==> config.mk <==
export PLATFORM = ihp-sg13g2
export DESIGN_NAME = pll_reset_seq
export DESIGN_NICKNAME = d
export VERILOG_FILES = /design/src/rtl/pll_reset_pkg.sv /design/src/rtl/pll_reset_seq_sync_ff.sv /design/src/rtl/pll_reset_seq.sv
export SDC_FILE = /design/constraint.sdc
export NUM_CORES = 1
export LEC_CHECK = 0
export CORE_MARGIN = 22
export CORE_UTILIZATION = 45
export DETAILED_ROUTE_END_ITERATION = 12
export DONT_BUFFER_PORTS = 1
export PLACE_DENSITY = 0.7
export RECOVER_POWER = 100
export SYNTH_ARGS = -nofsm -noshare
export SYNTH_HDL_FRONTEND = slang
export SYNTH_HIERARCHICAL = 1
export SYNTH_SLANG_ARGS = --single-unit
==> constraint.sdc <==
create_clock -name clock -period 1.09 [get_ports clock]
set_input_delay 0.0545 -clock clock [delete_from_list [all_inputs] [get_ports clock]]
set_output_delay 0.0545 -clock clock [all_outputs]
set_load 0.005 [all_outputs]
==> src/rtl/pll_reset_pkg.sv <==
// ---------------------------------------------------------------------------
// pll_reset_pkg
// Shared types and helpers for the PLL reset sequencer.
//   prs_state_t  : sequencer state; the encoding is visible on state_o
//   PRS_STATE_W  : width of the state encoding
//   max_int      : elaboration-time max, used to size the shared counter
// ---------------------------------------------------------------------------
package pll_reset_pkg;

    localparam int PRS_STATE_W = 2;

    typedef enum logic [PRS_STATE_W-1:0] {
        WAIT_LOCK = 2'd0,
        FILTER    = 2'd1,
        HOLD      = 2'd2,
        RUN       = 2'd3
    } prs_state_t;

    function automatic int max_int(input int a, input int b);
        return (a > b) ? a : b;
    endfunction

endpackage

==> src/rtl/pll_reset_seq_sync_ff.sv <==
// ---------------------------------------------------------------------------
// sync_ff
// N-flop synchronizer for a single asynchronous bit.
// Generic enough for any single-bit clock-domain crossing.
// Parameters:
//   STAGES     number of flops in the chain (>= 2)
//   RESET_VAL  value loaded into every flop while reset is high
// Ports:
//   clock  in   destination clock
//   reset  in   asynchronous, active-high
//   d      in   asynchronous input bit
//   q      out  synchronized bit, STAGES clock edges behind d
// ---------------------------------------------------------------------------
module sync_ff #(
    parameter int   STAGES    = 2,
    parameter logic RESET_VAL = 1'b0
) (
    input  logic clock,
    input  logic reset,
    input  logic d,
    output logic q
);

    logic [STAGES-1:0] chain;

    // d enters at bit 0 and reaches the top bit after STAGES edges.
    always_ff @(posedge clock or posedge reset) begin
        if (reset) begin
            chain <= {STAGES{RESET_VAL}};
        end else begin
            chain <= {chain[STAGES-2:0], d};
        end
    end

    assign q = chain[STAGES-1];

endmodule

==> src/rtl/pll_reset_seq.sv <==
// ---------------------------------------------------------------------------
// pll_reset_seq
// Reset sequencer in the PLL output clock domain. Holds the downstream reset
// until the PLL lock flag has been stably high for a qualification window
// plus a hold-off period, and re-asserts it as soon as lock is lost.
// Optional feature macro: PLL_RESET_LOSS_CNT_EN
//   defined   : loss_count counts RUN->WAIT_LOCK transitions, saturating
//   undefined : no counter flops, loss_count is tied to zero
// Ports:
//   clock       in   PLL output clock, rising edge
//   reset       in   asynchronous, active-high
//   locked      in   PLL lock flag, asynchronous to clock
//   rst_out     out  active-high reset for the PLL clock domain (registered)
//   ready       out  high only in RUN, always ~rst_out (registered)
//   state_o     out  current state encoding
//   loss_count  out  saturating lock-loss event count
// ---------------------------------------------------------------------------
module pll_reset_seq
    import pll_reset_pkg::*;
#(
    parameter int SYNC_STAGES   = 2,
    parameter int FILTER_CYCLES = 1024,
    parameter int HOLD_CYCLES   = 16,
    parameter int LOSS_CNT_W    = 8
) (
    input  logic                   clock,
    input  logic                   reset,
    input  logic                   locked,
    output logic                   rst_out,
    output logic                   ready,
    output logic [PRS_STATE_W-1:0] state_o,
    output logic [LOSS_CNT_W-1:0]  loss_count
);

    // One counter serves both FILTER and HOLD, so it is sized for the longer.
    localparam int CNT_W = $clog2(max_int(FILTER_CYCLES, HOLD_CYCLES)) + 1;

    logic             lock_s;
    prs_state_t       state;
    logic [CNT_W-1:0] cnt;

    sync_ff #(
        .STAGES    (SYNC_STAGES),
        .RESET_VAL (1'b0)
    ) u_lock_sync (
        .clock (clock),
        .reset (reset),
        .d     (locked),
        .q     (lock_s)
    );

    // Loss of lock is checked before the terminal count in every state, so a
    // drop on the same cycle as the terminal count always wins. rst_out and
    // ready only change on entering or leaving RUN.
    always_ff @(posedge clock or posedge reset) begin
        if (reset) begin
            state   <= WAIT_LOCK;
            cnt     <= '0;
            rst_out <= 1'b1;
            ready   <= 1'b0;
        end else begin
            case (state)
                WAIT_LOCK: begin
                    if (lock_s) begin
                        state <= FILTER;
                        cnt   <= '0;
                    end
                end
                FILTER: begin
                    if (!lock_s) begin
                        state <= WAIT_LOCK;
                        cnt   <= '0;
                    end else if (cnt == CNT_W'(FILTER_CYCLES - 1)) begin
                        state <= HOLD;
                        cnt   <= '0;
                    end else begin
                        cnt <= cnt + 1'b1;
                    end
                end
                HOLD: begin
                    if (!lock_s) begin
                        state <= WAIT_LOCK;
                        cnt   <= '0;
                    end else if (cnt == CNT_W'(HOLD_CYCLES - 1)) begin
                        state   <= RUN;
                        cnt     <= '0;
                        rst_out <= 1'b0;
                        ready   <= 1'b1;
                    end else begin
                        cnt <= cnt + 1'b1;
                    end
                end
                RUN: begin
                    if (!lock_s) begin
                        state   <= WAIT_LOCK;
                        cnt     <= '0;
                        rst_out <= 1'b1;
                        ready   <= 1'b0;
                    end
                end
                default: begin
                    state   <= WAIT_LOCK;
                    cnt     <= '0;
                    rst_out <= 1'b1;
                    ready   <= 1'b0;
                end
            endcase
        end
    end

    assign state_o = state;

`ifdef PLL_RESET_LOSS_CNT_EN
    logic [LOSS_CNT_W-1:0] loss_q;

    // Only losses out of RUN are counted; drops during qualification are not.
    always_ff @(posedge clock or posedge reset) begin
        if (reset) begin
            loss_q <= '0;
        end else if ((state == RUN) && !lock_s && (loss_q != '1)) begin
            loss_q <= loss_q + 1'b1;
        end
    end

    assign loss_count = loss_q;
`else
    assign loss_count = '0;
`endif

endmodule
==> metrics.md, run 1 <==
| Metric | Value |
|---|---|
| Outcome | finished clean |
| Syn Inst Count | 172 |
| Metal4 Track Usage GR | 0% |
| Final Hold Fails | 0 |
| Vias in the first global route | 1199 |
| R2R depth | 4 |
| ANT nets after route | 0 |
| Crit path kind | reg2reg |
| Ant diodes | 0 |
| #FFs+latches synth | 17 |
| Least-Margin Pin Slew | about 0.31 ns |
| Via count | between 1k and 1.5k |
| Metal2 Use GR | 13.3% |
| Post-Layout Cell Count | 200 |
| Leak | ~0.18 µW |
| Die width | 117 µm |
| Dpl cell area | approximately 2400 µm² |
| Seq/Total Area, Yosys | between 30% and 40% |
| Initial antenna violation count | 0 |
| Clock latency on the worst-skew pair | 0.19 ns |
| Clk slew on worst S/H paths | 0.04 ns |
| # IOs | 15 |
| Global routing's busiest layer | Metal2 |
| Port bufs | 0 |
| Crit path from | cnt[6] |
| Core box area | roughly 5200 µm² |
| CP Launch Type | register |
| Hold/Removal Path Class | in2async |
| Crit path to | state_o[1] |
| Fin worst setup slack | 0.0535 ns |
| Worst EP required | 1.16 ns |
| DR pass1 iterations | 4 |
| Area taken by multi-input logic gates | 1260 µm² |
| Tap Count | 0 |
| Hpwl dp | 3720 µm |
| Power Density | 498 nW/µm² |
| Reg-to-Reg Start | cnt[6] |
| Fin crit period | between 1 and 1.5 ns |
| R2R Setup Slk | ~0.054 ns |
| Max Cap Viol | 0 |
| Chip height | 117 µm |
| Final Slew Violations | 0 |
| Crit. End Element | register |
| Worst-path fanout max | 6 |
| Syn avg cell area | between 10 and 15 µm² |
| First-pass GRT wire length | 7790 µm |
| DP Worst Slack | approximately 0.046 ns |
| DR vias/cell | around 6.5 |
| DRT iter0 DRCs | 141 |
| Row cnt | 19 |
| Max_slew headroom | between 80% and 90% |
| Routed len/inst | 24.3 µm |
| Placed insts | 189 |
| Final nets | 202 |
| Placer Congestion | 0.504 |
| Design area | 2580 µm² |
| Post-route core utilization | 49.2% |
| WP data arrival | 1.11 ns |
| CTS tree | done |
| Total Routed Length | 4860 µm |
| Synthesis-to-finish area growth | 6.05% |
| Longest Clk Path Bufs | 2 |
| Max-fanout violation count | 0 |
| Starting Density | between 40% and 50% |
| Clock Sinks | 17 |
| Maximum clock frequency | a little under 1000 MHz |
| Worst r2r dst | state_o[1] |
| Filler instances | 316 |
| Full die area | about 14000 µm² |
| GRT Overall Usage | 5.09% |
| Post-Syn Area | 2430 µm² |
| Largest net degree at the start of global routing | 9 |
| Sequential standard cell area | approximately 830 µm² |
| DRC viols | 0 |
| Grt ovf | 0 |
| Fraction of layout cells with a size suffix above 1 | 11.5% |
| Unique masters post-synth | 36 |
| Final worst path period share | 95.1% |
| Largest vdd supply drop | around 4.6 mV |
| H-tree levels | 2 |
| Metal3 usage | 7.78% |
| Synth Warn # | 4 |
| Clk_skew | 0.00510 ns |
| Num CTS Buffers | 5 |
| Final setup violation count | 0 |
| Setup TNS | 0 ns |
| Root buffer cell | buf_4 |
-- layout by cell type (no fill, tap or decap), types with 2 or more instances in the layout --
cell type,instances
buf_2,7
buf_4,6
or3_1,3
nand4_1,8
nor4_1,6
and2_1,4
inv_1,13
or4_1,2
tielo,8
nor2_1,8
nor2b_1,2
dfrbpq_1,16
buf_1,23
nand2b_1,4
a21oi_1,5
nand3b_1,2
nand2_1,14
o21ai_1,14
dlygate4sd3_1,2
a221oi_1,3
nor4_2,3
nor3_1,9
a22oi_1,6
nand3_1,12
a21o_1,2
or2_1,7
-- cells in the mapped netlist --
library cell / n / area (µm²)
dfrbpq_1: 17 / 833
or4_1: 2 / 29.0
buf_16: 1 / 45.4
xnor2_1: 1 / 14.5
nor2b_1: 2 / 18.1
and3_1: 1 / 12.7
nor2_2: 1 / 10.9
nor3_1: 10 / 90.7
a221oi_1: 3 / 43.5
nand3b_1: 2 / 25.4
a22oi_1: 6 / 65.1
nor4_2: 1 / 21.8
tielo: 1 / 7.26
nor4_1: 8 / 87.1
a21oi_2: 1 / 14.5
or4_2: 1 / 16.3
a21oi_1: 5 / 45.4
o21ai_1: 14 / 127
inv_2: 2 / 14.5
inv_1: 9 / 49.0
mux2_1: 1 / 18.1
or2_1: 7 / 63.5
and4_2: 1 / 16.3
buf_2: 2 / 18.1
and4_1: 1 / 14.5
nand4_1: 8 / 87.1
nand3_1: 12 / 109
or3_1: 3 / 38.1
buf_8: 6 / 142
and2_1: 4 / 36.3
nand2b_1: 4 / 36.3
nor2_1: 8 / 58.1
buf_1: 9 / 65.3
buf_4: 2 / 29.0
nand2_1: 14 / 102
a21o_1: 2 / 25.4
-- worst min-delay path by stage --
stage	cells after the start	slack (ns)	from	to
2_1_floorplan	0	0.09	locked	u_lock_sync/chain[0]
3_3_place_gp	0	0.09	locked	u_lock_sync/chain[0]
3_5_place_dp	0	0.09	locked	u_lock_sync/chain[0]
4_1_cts	0	0.20	u_lock_sync/chain[0]	u_lock_sync/chain[1]
5_1_grt	0	0.20	u_lock_sync/chain[0]	u_lock_sync/chain[1]
6_report	1	0.20	reset	cnt[8]
-- cell type report --
| class | count | area share [%] |
|---|---|---|
| multi-input combinational | 123 | 48.7 |
| sequential | 17 | 32.4 |
| timing repair buffer | 33 | 10.8 |
| clock buffer | 5 | 2.82 |
| inverter | 11 | 2.39 |
| tie | 8 | 2.25 |
| clock inverter | 3 | 0.634 |
-- sequential cells by signal, summed over array words and instances (netlist names) --
signal and flops:
rst_out 1, cnt 11, u_lock_sync/chain 2, ready 1, state_o 2
-- layer usage --
layer	routed length, µm	share of wire (%)
Metal2	2420	50
Metal3	2150	44
Metal4	285	5.9
Metal5	3	0.062
-- where the power goes --
group          internal (µW)  total (µW)  switching [µW]
Sequential               851         859            7.60
Clock                    177         339             162
Combinational           29.4        84.7            55.3
Total                   1060        1280             225
-- cell families after synthesis --
logic type,share of synthesized area (%)
AND/OR/NAND/NOR,35.9
multiplexers,0.747
other,0.299
XOR/XNOR,0.598
buffers and inverters,14.9
flip-flops,34.3
AO/OA/AOI/OAI,13.2
-- critical path, cell delays in order (launching register included) --
cell      delay [ns]
dfrbpq_1        0.24
nand3_1         0.24
nor4_2          0.27
a21oi_2         0.11
nor2_2          0.05
-- timing repair --
action	CTS	global route
endpoints found under the hold margin	3	0
setup endpoints to repair	0	5
hold buffers	2	0
resized for setup	0	6
setup buffers	0	1
-- stage by stage --
step	hold WS, ns	power (µW)
after floorplan	0.0867	932
after global placement	0.0869	944
after detailed placement	0.0870	946
after CTS	0.200	1290
after global routing	0.202	1330
final	0.198	1280
Note: power is estimated with default switching activity, not from simulation.
==> run 2, diff against run 1 <==
--- a/config.mk
+++ b/config.mk
@@ -10,7 +10,7 @@
 export DETAILED_ROUTE_END_ITERATION = 12
 export DONT_BUFFER_PORTS = 1
 export PLACE_DENSITY = 0.7
-export RECOVER_POWER = 100
+export RECOVER_POWER = 25
 export SYNTH_ARGS = -nofsm -noshare
 export SYNTH_HDL_FRONTEND = slang
 export SYNTH_HIERARCHICAL = 1
==> metrics.md, run 2 (synthesis results as in run 1) <==
| Metric | Value |
|---|---|
| GRT Overall Usage | 5.09% (unchanged) |
| Longest Clk Path Bufs | 2 (unchanged) |
| Max Cap Viol | 0 (unchanged) |
| DP Worst Slack | 0.0462 ns (unchanged) |
| Slowest stage delay, CP | 0.20 ns (-0.07 ns) |
| Crit path kind | reg2reg |
| Port bufs | 0 (unchanged) |
| Grt ovf | 0 (unchanged) |
| Commonest non-fill, non-tap cell in the layout | buf_1 |
| DR pass1 iterations | 4 (unchanged) |
| Filler instances | 314 (-0.63%) |
| Outcome | finished clean |
| Int Pwr | 1060 µW (about the same) |
| Fin crit period | 1.02 ns (-0.0128 ns) |
| Synthesis-to-finish area growth | 6.20% |
| Psw | 226 µW (+0.62%) |
| Ant diodes | 0 (unchanged) |
| Most frequent cells in the layout | buf_1 (22), dfrbpq_1 (16), o21ai_1 (14), nand2_1 (14) |
| Max_slew headroom | 87.4% (-0.12 points) |
| Clock latency on the worst-skew pair | 0.19 ns (about the same) |
| Max-fanout violation count | 0 (unchanged) |
| HP Start | u_lock_sync/chain[0] |
| First-pass GRT wire length | 7790 µm (unchanged) |
| Tap Count | 0 (unchanged) |
| Row cnt | 19 (unchanged) |
| Least-Margin Pin Slew | 0.316 ns (+0.00293 ns) |
| Chip height | 117 µm (unchanged) |
| Starting Density | 46.4% (unchanged) |
| Hpwl dp | 3720 µm (unchanged) |
| WP data arrival | 1.10 ns (about the same) |
| Worst EP required | 1.16 ns (about the same) |
| Flop pwr share | 66.9% (about the same) |
| CP Cell Sequence | nand4_1 > buf_4 > buf_2 > or4_1 > a21o_1 > nand3_1 |
| Clk pwr share | 26.5% (about the same) |
| Final Slew Violations | 0 (unchanged) |
| # IOs | 15 (unchanged) |
| Worst r2r dst | cnt[7] |
| CTS tree | done |
| Clk slew on worst S/H paths | 0.04 ns (about the same) |
| Crit path max-delay family | simple AND/OR/NAND/NOR gates |
| Core box area | 5240 µm² (unchanged) |
| DRT iter0 DRCs | 144 (+2.1%) |
| Fin worst setup slack | 0.0663 ns (+0.0128 ns) |
| ANT nets after route | 0 (unchanged) |
| Hold EP | u_lock_sync/chain[1] |
| Worst-path fanout max | 7 (+1) |
| Reg-to-Reg Start | cnt[0] |
| Full die area | 13800 µm² (unchanged) |
| Fraction of layout cells with a size suffix above 1 | 12.5% (+1.0 points) |
| Buf/Inv on CP | 2 (+2) |
| Routed len/inst | 24.2 µm (-0.43%) |
| Clk_skew | 0.00555 ns (+0.000451 ns) |
| Switching share of power | 17.6% (+0.082 points) |
| Post-route core utilization | 49.2% (+0.069 points) |
| R2R depth | 6 (+2) |
| Vias in the first global route | 1199 (unchanged) |
| Final Hold Fails | 0 (unchanged) |
| Hold/Removal Path Class | reg2reg |
| DRC viols | 0 (unchanged) |
| Placer Congestion | 0.504 (unchanged) |
| Via count | 1310 (+0.92%) |
| Worst Hold Depth | 0 |
| H-tree levels | 2 (unchanged) |
| Max stage delay cell, worst path | dfrbpq_2 |
| Initial antenna violation count | 0 (unchanged) |
| CP Launch Type | register |
| Maximum clock frequency | 977 MHz (+1.2%) |
| Final nets | 202 (unchanged) |
| Reg with most FFs | cnt |
| Max reg flops | 11 (unchanged) |
| Die width | 117 µm (unchanged) |
| DR vias/cell | 6.55 (+0.92%) |
| Crit. End Element | register |
| Power Density | 498 nW/µm² (about the same) |
| Largest vdd supply drop | 4.67 mV (+0.65%) |
| R2R Setup Slk | 0.07 ns (about the same) |
| Num CTS Buffers | 5 (unchanged) |
| Final setup violation count | 0 (unchanged) |
| Leak | 0.175 µW (about the same) |
| Root buffer cell | buf_4 |
| Largest net degree at the start of global routing | 9 (unchanged) |
| Final worst path period share | 93.9% (-1.2 points) |
| Total Routed Length | 4830 µm (-0.43%) |
| Clock Sinks | 17 (unchanged) |
| Comb pwr share | 6.7% (about the same) |
run 2: worst max path at each step:
stage / startpoint / end / slack (ns) / cells after the start
floorplan: cnt[3] / state_o[1] / 0.13 / 6
detailed placement: cnt[0] / cnt[7] / 0.05 / 6
global route: cnt[3] / cnt[10] / -0.008 / 6
finish: cnt[0] / cnt[7] / 0.07 / 6
CTS: cnt[0] / cnt[7] / 0.04 / 6
global placement: cnt[0] / cnt[7] / 0.05 / 6
run 2: per-layer routing:
metal / track usage (%) / routed length [µm]
Metal5: 0 / 0
Metal4: 0 / 278
Metal3: 7.78 / 2160
Metal2: 13.3 / 2400
run 2: layout make-up:
type / count / area [µm²] / area share (%)
inverter: 11 / 63.5 / 2.46
timing repair buffer: 33 / 279 / 10.8
clock inverter: 3 / 16.3 / 0.633
sequential: 17 / 835 / 32.3
clock buffer: 5 / 72.6 / 2.81
multi-input combinational: 123 / 1260 / 48.7
tie: 8 / 58.1 / 2.25
run 2: what timing repair did:
| item | in CTS | in global routing |
|---|---|---|
| resized for setup | 0 | 6 |
| setup buffers | 0 | 1 |
| hold buffers | 2 | 0 |
| hold endpoints to repair | 3 | 0 |
| endpoints found under the setup margin | 0 | 5 |
run 2: power by group through the flow:
stage	combinational, µW	sequential, µW	clock [µW]
3_5_place_dp	78.0	868	0
5_1_grt	95.8	859	376
3_3_place_gp	76.7	867	0
6_report	85.6	859	340
4_1_cts	83.2	858	350
2_1_floorplan	65.7	867	0
run 2: worst reg2reg max path, delay by kind of cell, from the launching register on:
kind	cells	stage delay (ns)
flops	1	0.20
compound gates	1	0.12
buf+inv	2	0.23
simple gates	3	0.35
run 2: through the flow:
stage / TNS, ns / hold slack [ns] / cell area (µm²) / power, µW / instances
2_1_floorplan: 0 / 0.0867 / 2480 / 932 / 179
3_3_place_gp: 0 / 0.0869 / 2420 / 944 / 189
3_5_place_dp: 0 / 0.0870 / 2420 / 946 / 189
4_1_cts: 0 / 0.200 / 2540 / 1290 / 199
5_1_grt: -0.0134 / 0.202 / 2580 / 1330 / 200
6_report: 0 / 0.198 / 2580 / 1280 / 200
==> run 3, diff against run 2 <==
--- a/config.mk
+++ b/config.mk
@@ -5,13 +5,15 @@
 export SDC_FILE = /design/constraint.sdc
 export NUM_CORES = 1
 export LEC_CHECK = 0
-export CORE_MARGIN = 22
-export CORE_UTILIZATION = 45
+export ABC_AREA = 1
+export CORE_AREA = 22 22 85 88
 export DETAILED_ROUTE_END_ITERATION = 12
+export DIE_AREA = 0 0 107 110
 export DONT_BUFFER_PORTS = 1
-export PLACE_DENSITY = 0.7
-export RECOVER_POWER = 25
+export PLACE_DENSITY = 0.69
+export RECOVER_POWER = 50
 export SYNTH_ARGS = -nofsm -noshare
 export SYNTH_HDL_FRONTEND = slang
 export SYNTH_HIERARCHICAL = 1
 export SYNTH_SLANG_ARGS = --single-unit
+export TNS_END_PERCENT = 20
==> metrics.md, run 3 <==
| Metric | Value |
|---|---|
| Most frequent cells in the layout | nand2_1 (20), inv_1 (18), nor2_1 (16) |
| RSZ-0062 raised after global routing | true |
| Port bufs | 0 (unchanged) |
| Final Slew Violations | 0 (unchanged) |
| Row cnt | 17 (-2) |
| Max reg flops | 11 (unchanged) |
| Outcome | finished clean |
| Clk slew on worst S/H paths | 0.06 ns (+0.02 ns) |
| Placer Congestion | 0.494 (-2.1%) |
| Die width | 107 µm (-8.9%) |
| Largest net degree at the start of global routing | 9 (unchanged) |
| DRC viols | 0 (unchanged) |
| Dpl cell area | 1730 µm² (-28%) |
| Longest Clk Path Bufs | 2 (unchanged) |
| Power Density | 900 nW/µm² (+81%) |
| Root buffer cell | buf_2 |
| Tap Count | 0 (unchanged) |
| CP most frequent cell | nand2_1 |
| Final worst path period share | 92.6% (-1.3 points) |
| Syn avg cell area | 13.7 µm² (-2.7%) |
| Clk_skew | 0.00666 ns (+0.00111 ns) |
| H-tree levels | 2 (unchanged) |
| Num CTS Buffers | 5 (unchanged) |
| Max Cap Viol | 0 (unchanged) |
| Syn Inst Count | 123 (-28%) |
| Fraction of layout cells with a size suffix above 1 | 15.4% (+2.9 points) |
| Core box area | 4040 µm² (-23%) |
| Design area | 1890 µm² (-27%) |
| Chip height | 110 µm (-6.4%) |
| Leak | 0.141 µW (-20%) |
| Fin Hold WS | 0.170 ns (-0.0278 ns) |
| Post-Syn Area | 1690 µm² (-30%) |
| # IOs | 15 (unchanged) |
| Post-synth top area share | 49.2% (+15 points) |
| GRT Overall Usage | 3.48% (-1.6 points) |
| Final Hold Fails | 0 (unchanged) |
| Max_slew headroom | 91.2% (+3.8 points) |
| ANT nets after route | 0 (unchanged) |
| Most frequent cells after synthesis | nand2_1 (21), dfrbpq_1 (17), nor2_1 (17), inv_1 (15), a21oi_1 (11) |
| Clock latency on the worst-skew pair | 0.20 ns (about the same) |
| Seq/Total Area, Yosys | 49.2% (+15 points) |
| Synthesis-to-finish area growth | 11.5% |
| Hold/Removal Path Class | in2async |
| Crit. End Element | register |
| DR pass1 iterations | 4 (unchanged) |
| Maximum clock frequency | 991 MHz (+1.4%) |
| Starting Density | 41.9% (-4.5 points) |
| Max stage delay cell, worst path | dfrbpq_2 |
| Worst-path fanout max | 6 (-1) |
| Commonest non-fill, non-tap cell in the layout | nand2_1 |
| Synth Flop Type | dfrbpq_1 |
| Synth Warn # | 4 (unchanged) |
| #FFs+latches synth | 17 (unchanged) |
| CTS tree | done |
| First-pass GRT wire length | 4280 µm (-45%) |
| Routed len/inst | 18.9 µm (-22%) |
| DR vias/cell | 5.45 (-17%) |
| Clock Sinks | 17 (unchanged) |
| Largest vdd supply drop | 4.65 mV (-0.43%) |
| Least-Margin Pin Slew | 0.220 ns (-0.0962 ns) |
| Ant diodes | 0 (unchanged) |
| Routed wl Metal4 | 88 µm (-68%) |
| Vias in the first global route | 746 (-38%) |
| WP data arrival | 1.09 ns (about the same) |
| Reg with most FFs | cnt |
| DRT iter0 DRCs | 70 (-51%) |
| CP Launch Type | register |
| CP Cell Sequence | inv_1 > a21oi_1 > nor2_2 > nor3_2 > nand2_1 > nand2_1 > nor2b_1 |
| Synth area leaders | dfrbpq_1 (49%), nand2_1 (9.0%), nor2_1 (7.3%), a21oi_1 (5.9%), inv_1 (4.8%) |
| Unique masters post-synth | 18 (-50%) |
| DRT Metal2 WL | 1440 µm (-40%) |
| Crit path max-delay family | simple AND/OR/NAND/NOR gates |
| Full die area | 11800 µm² (-15%) |
| Hpwl dp | 2010 µm (-46%) |
| Max-fanout violation count | 0 (unchanged) |
| Slowest stage delay, CP | 0.22 ns (+0.02 ns) |
| Final setup violation count | 0 (unchanged) |
| Fin crit period | 1.01 ns (-0.0145 ns) |
| Cell taking the most area after synthesis | dfrbpq_1 |
| Initial antenna violation count | 0 (unchanged) |
| Count leader, synth | nand2_1 |
| Metal3 wire len | 1180 µm (-45%) |
| Crit path kind | reg2reg |
| Buf/Inv on CP | 1 (-1) |
| Total Routed Length | 2700 µm (-44%) |
| Via count | 779 (-41%) |
| Worst EP required | 1.17 ns (about the same) |
| Grt ovf | 0 (unchanged) |
| Final nets | 145 (-28%) |
## run 3: worst paths after layout
kind	start	endpoint	slack, ns	depth (start not counted)
min in group clock	u_lock_sync/chain[0]	u_lock_sync/chain[1]	0.20	0
max in group asynchronous	reset	cnt[5]	0.63	2
min reg2reg	u_lock_sync/chain[0]	u_lock_sync/chain[1]	0.20	0
min	reset	state_o[0]	0.17	1
max	state_o[1]	cnt[10]	0.08	7
max reg2reg	state_o[1]	cnt[10]	0.08	7
## run 3: power breakdown
part           internal, µW  switching [µW]  total, µW
sequential              961            57.6       1020
clock                  99.0             138        237
combinational           153             289        442
total                  1210             484       1700
## run 3: cell type report
class                   instances  area, µm²
clock inverters                 3       16.3
inverters                      17       96.2
tie cells                       8       58.1
flip-flops and latches         17        840
repair buffers                 13        112
fillers                       248       2160
clock buffers                   5       45.4
multi-input cells              80        717
## run 3: layer usage
metal	vias to the layer above	track usage (%)	part of all wire [%]
Metal1	427	-	-
Metal2	337	8.70	53
Metal3	15	5.54	44
Metal4	0	0	3.3
Metal5	-	0	0
## run 3: kinds of logic after synthesis
kind of cell	share of synthesized area, %
compound gates	7.51
xor+xnor	0.858
buf+inv	9.12
other cells	0.429
simple gates	32.8
flops	49.2
## run 3: worst reg2reg max path, stage delays in order, from the launching register on
cell	delay [ns]
dfrbpq_2	0.22
inv_1	0.07
a21oi_1	0.13
nor2_2	0.12
nor3_2	0.14
nand2_1	0.09
nand2_1	0.04
nor2b_1	0.09
## run 3: repair_timing
action                     CTS  global route
hold buffers                 2             0
hold endpoints to repair     3             0
gates resized for setup      0             9
setup endpoints to repair    0            11
setup buffers                0             5
## run 3: through the flow
stage	power (µW)	util [%]	cells	setup TNS, ns	setup WS, ns
6_report	1700	46.7	143	0	0.0807
4_1_cts	1650	45.1	138	0	0.00505
5_1_grt	1820	46.7	143	-0.0276	-0.0156
3_5_place_dp	1410	42.8	128	0	0.0342
3_3_place_gp	1410	42.8	128	0	0.0610
2_1_floorplan	1300	-	130	0	0.170
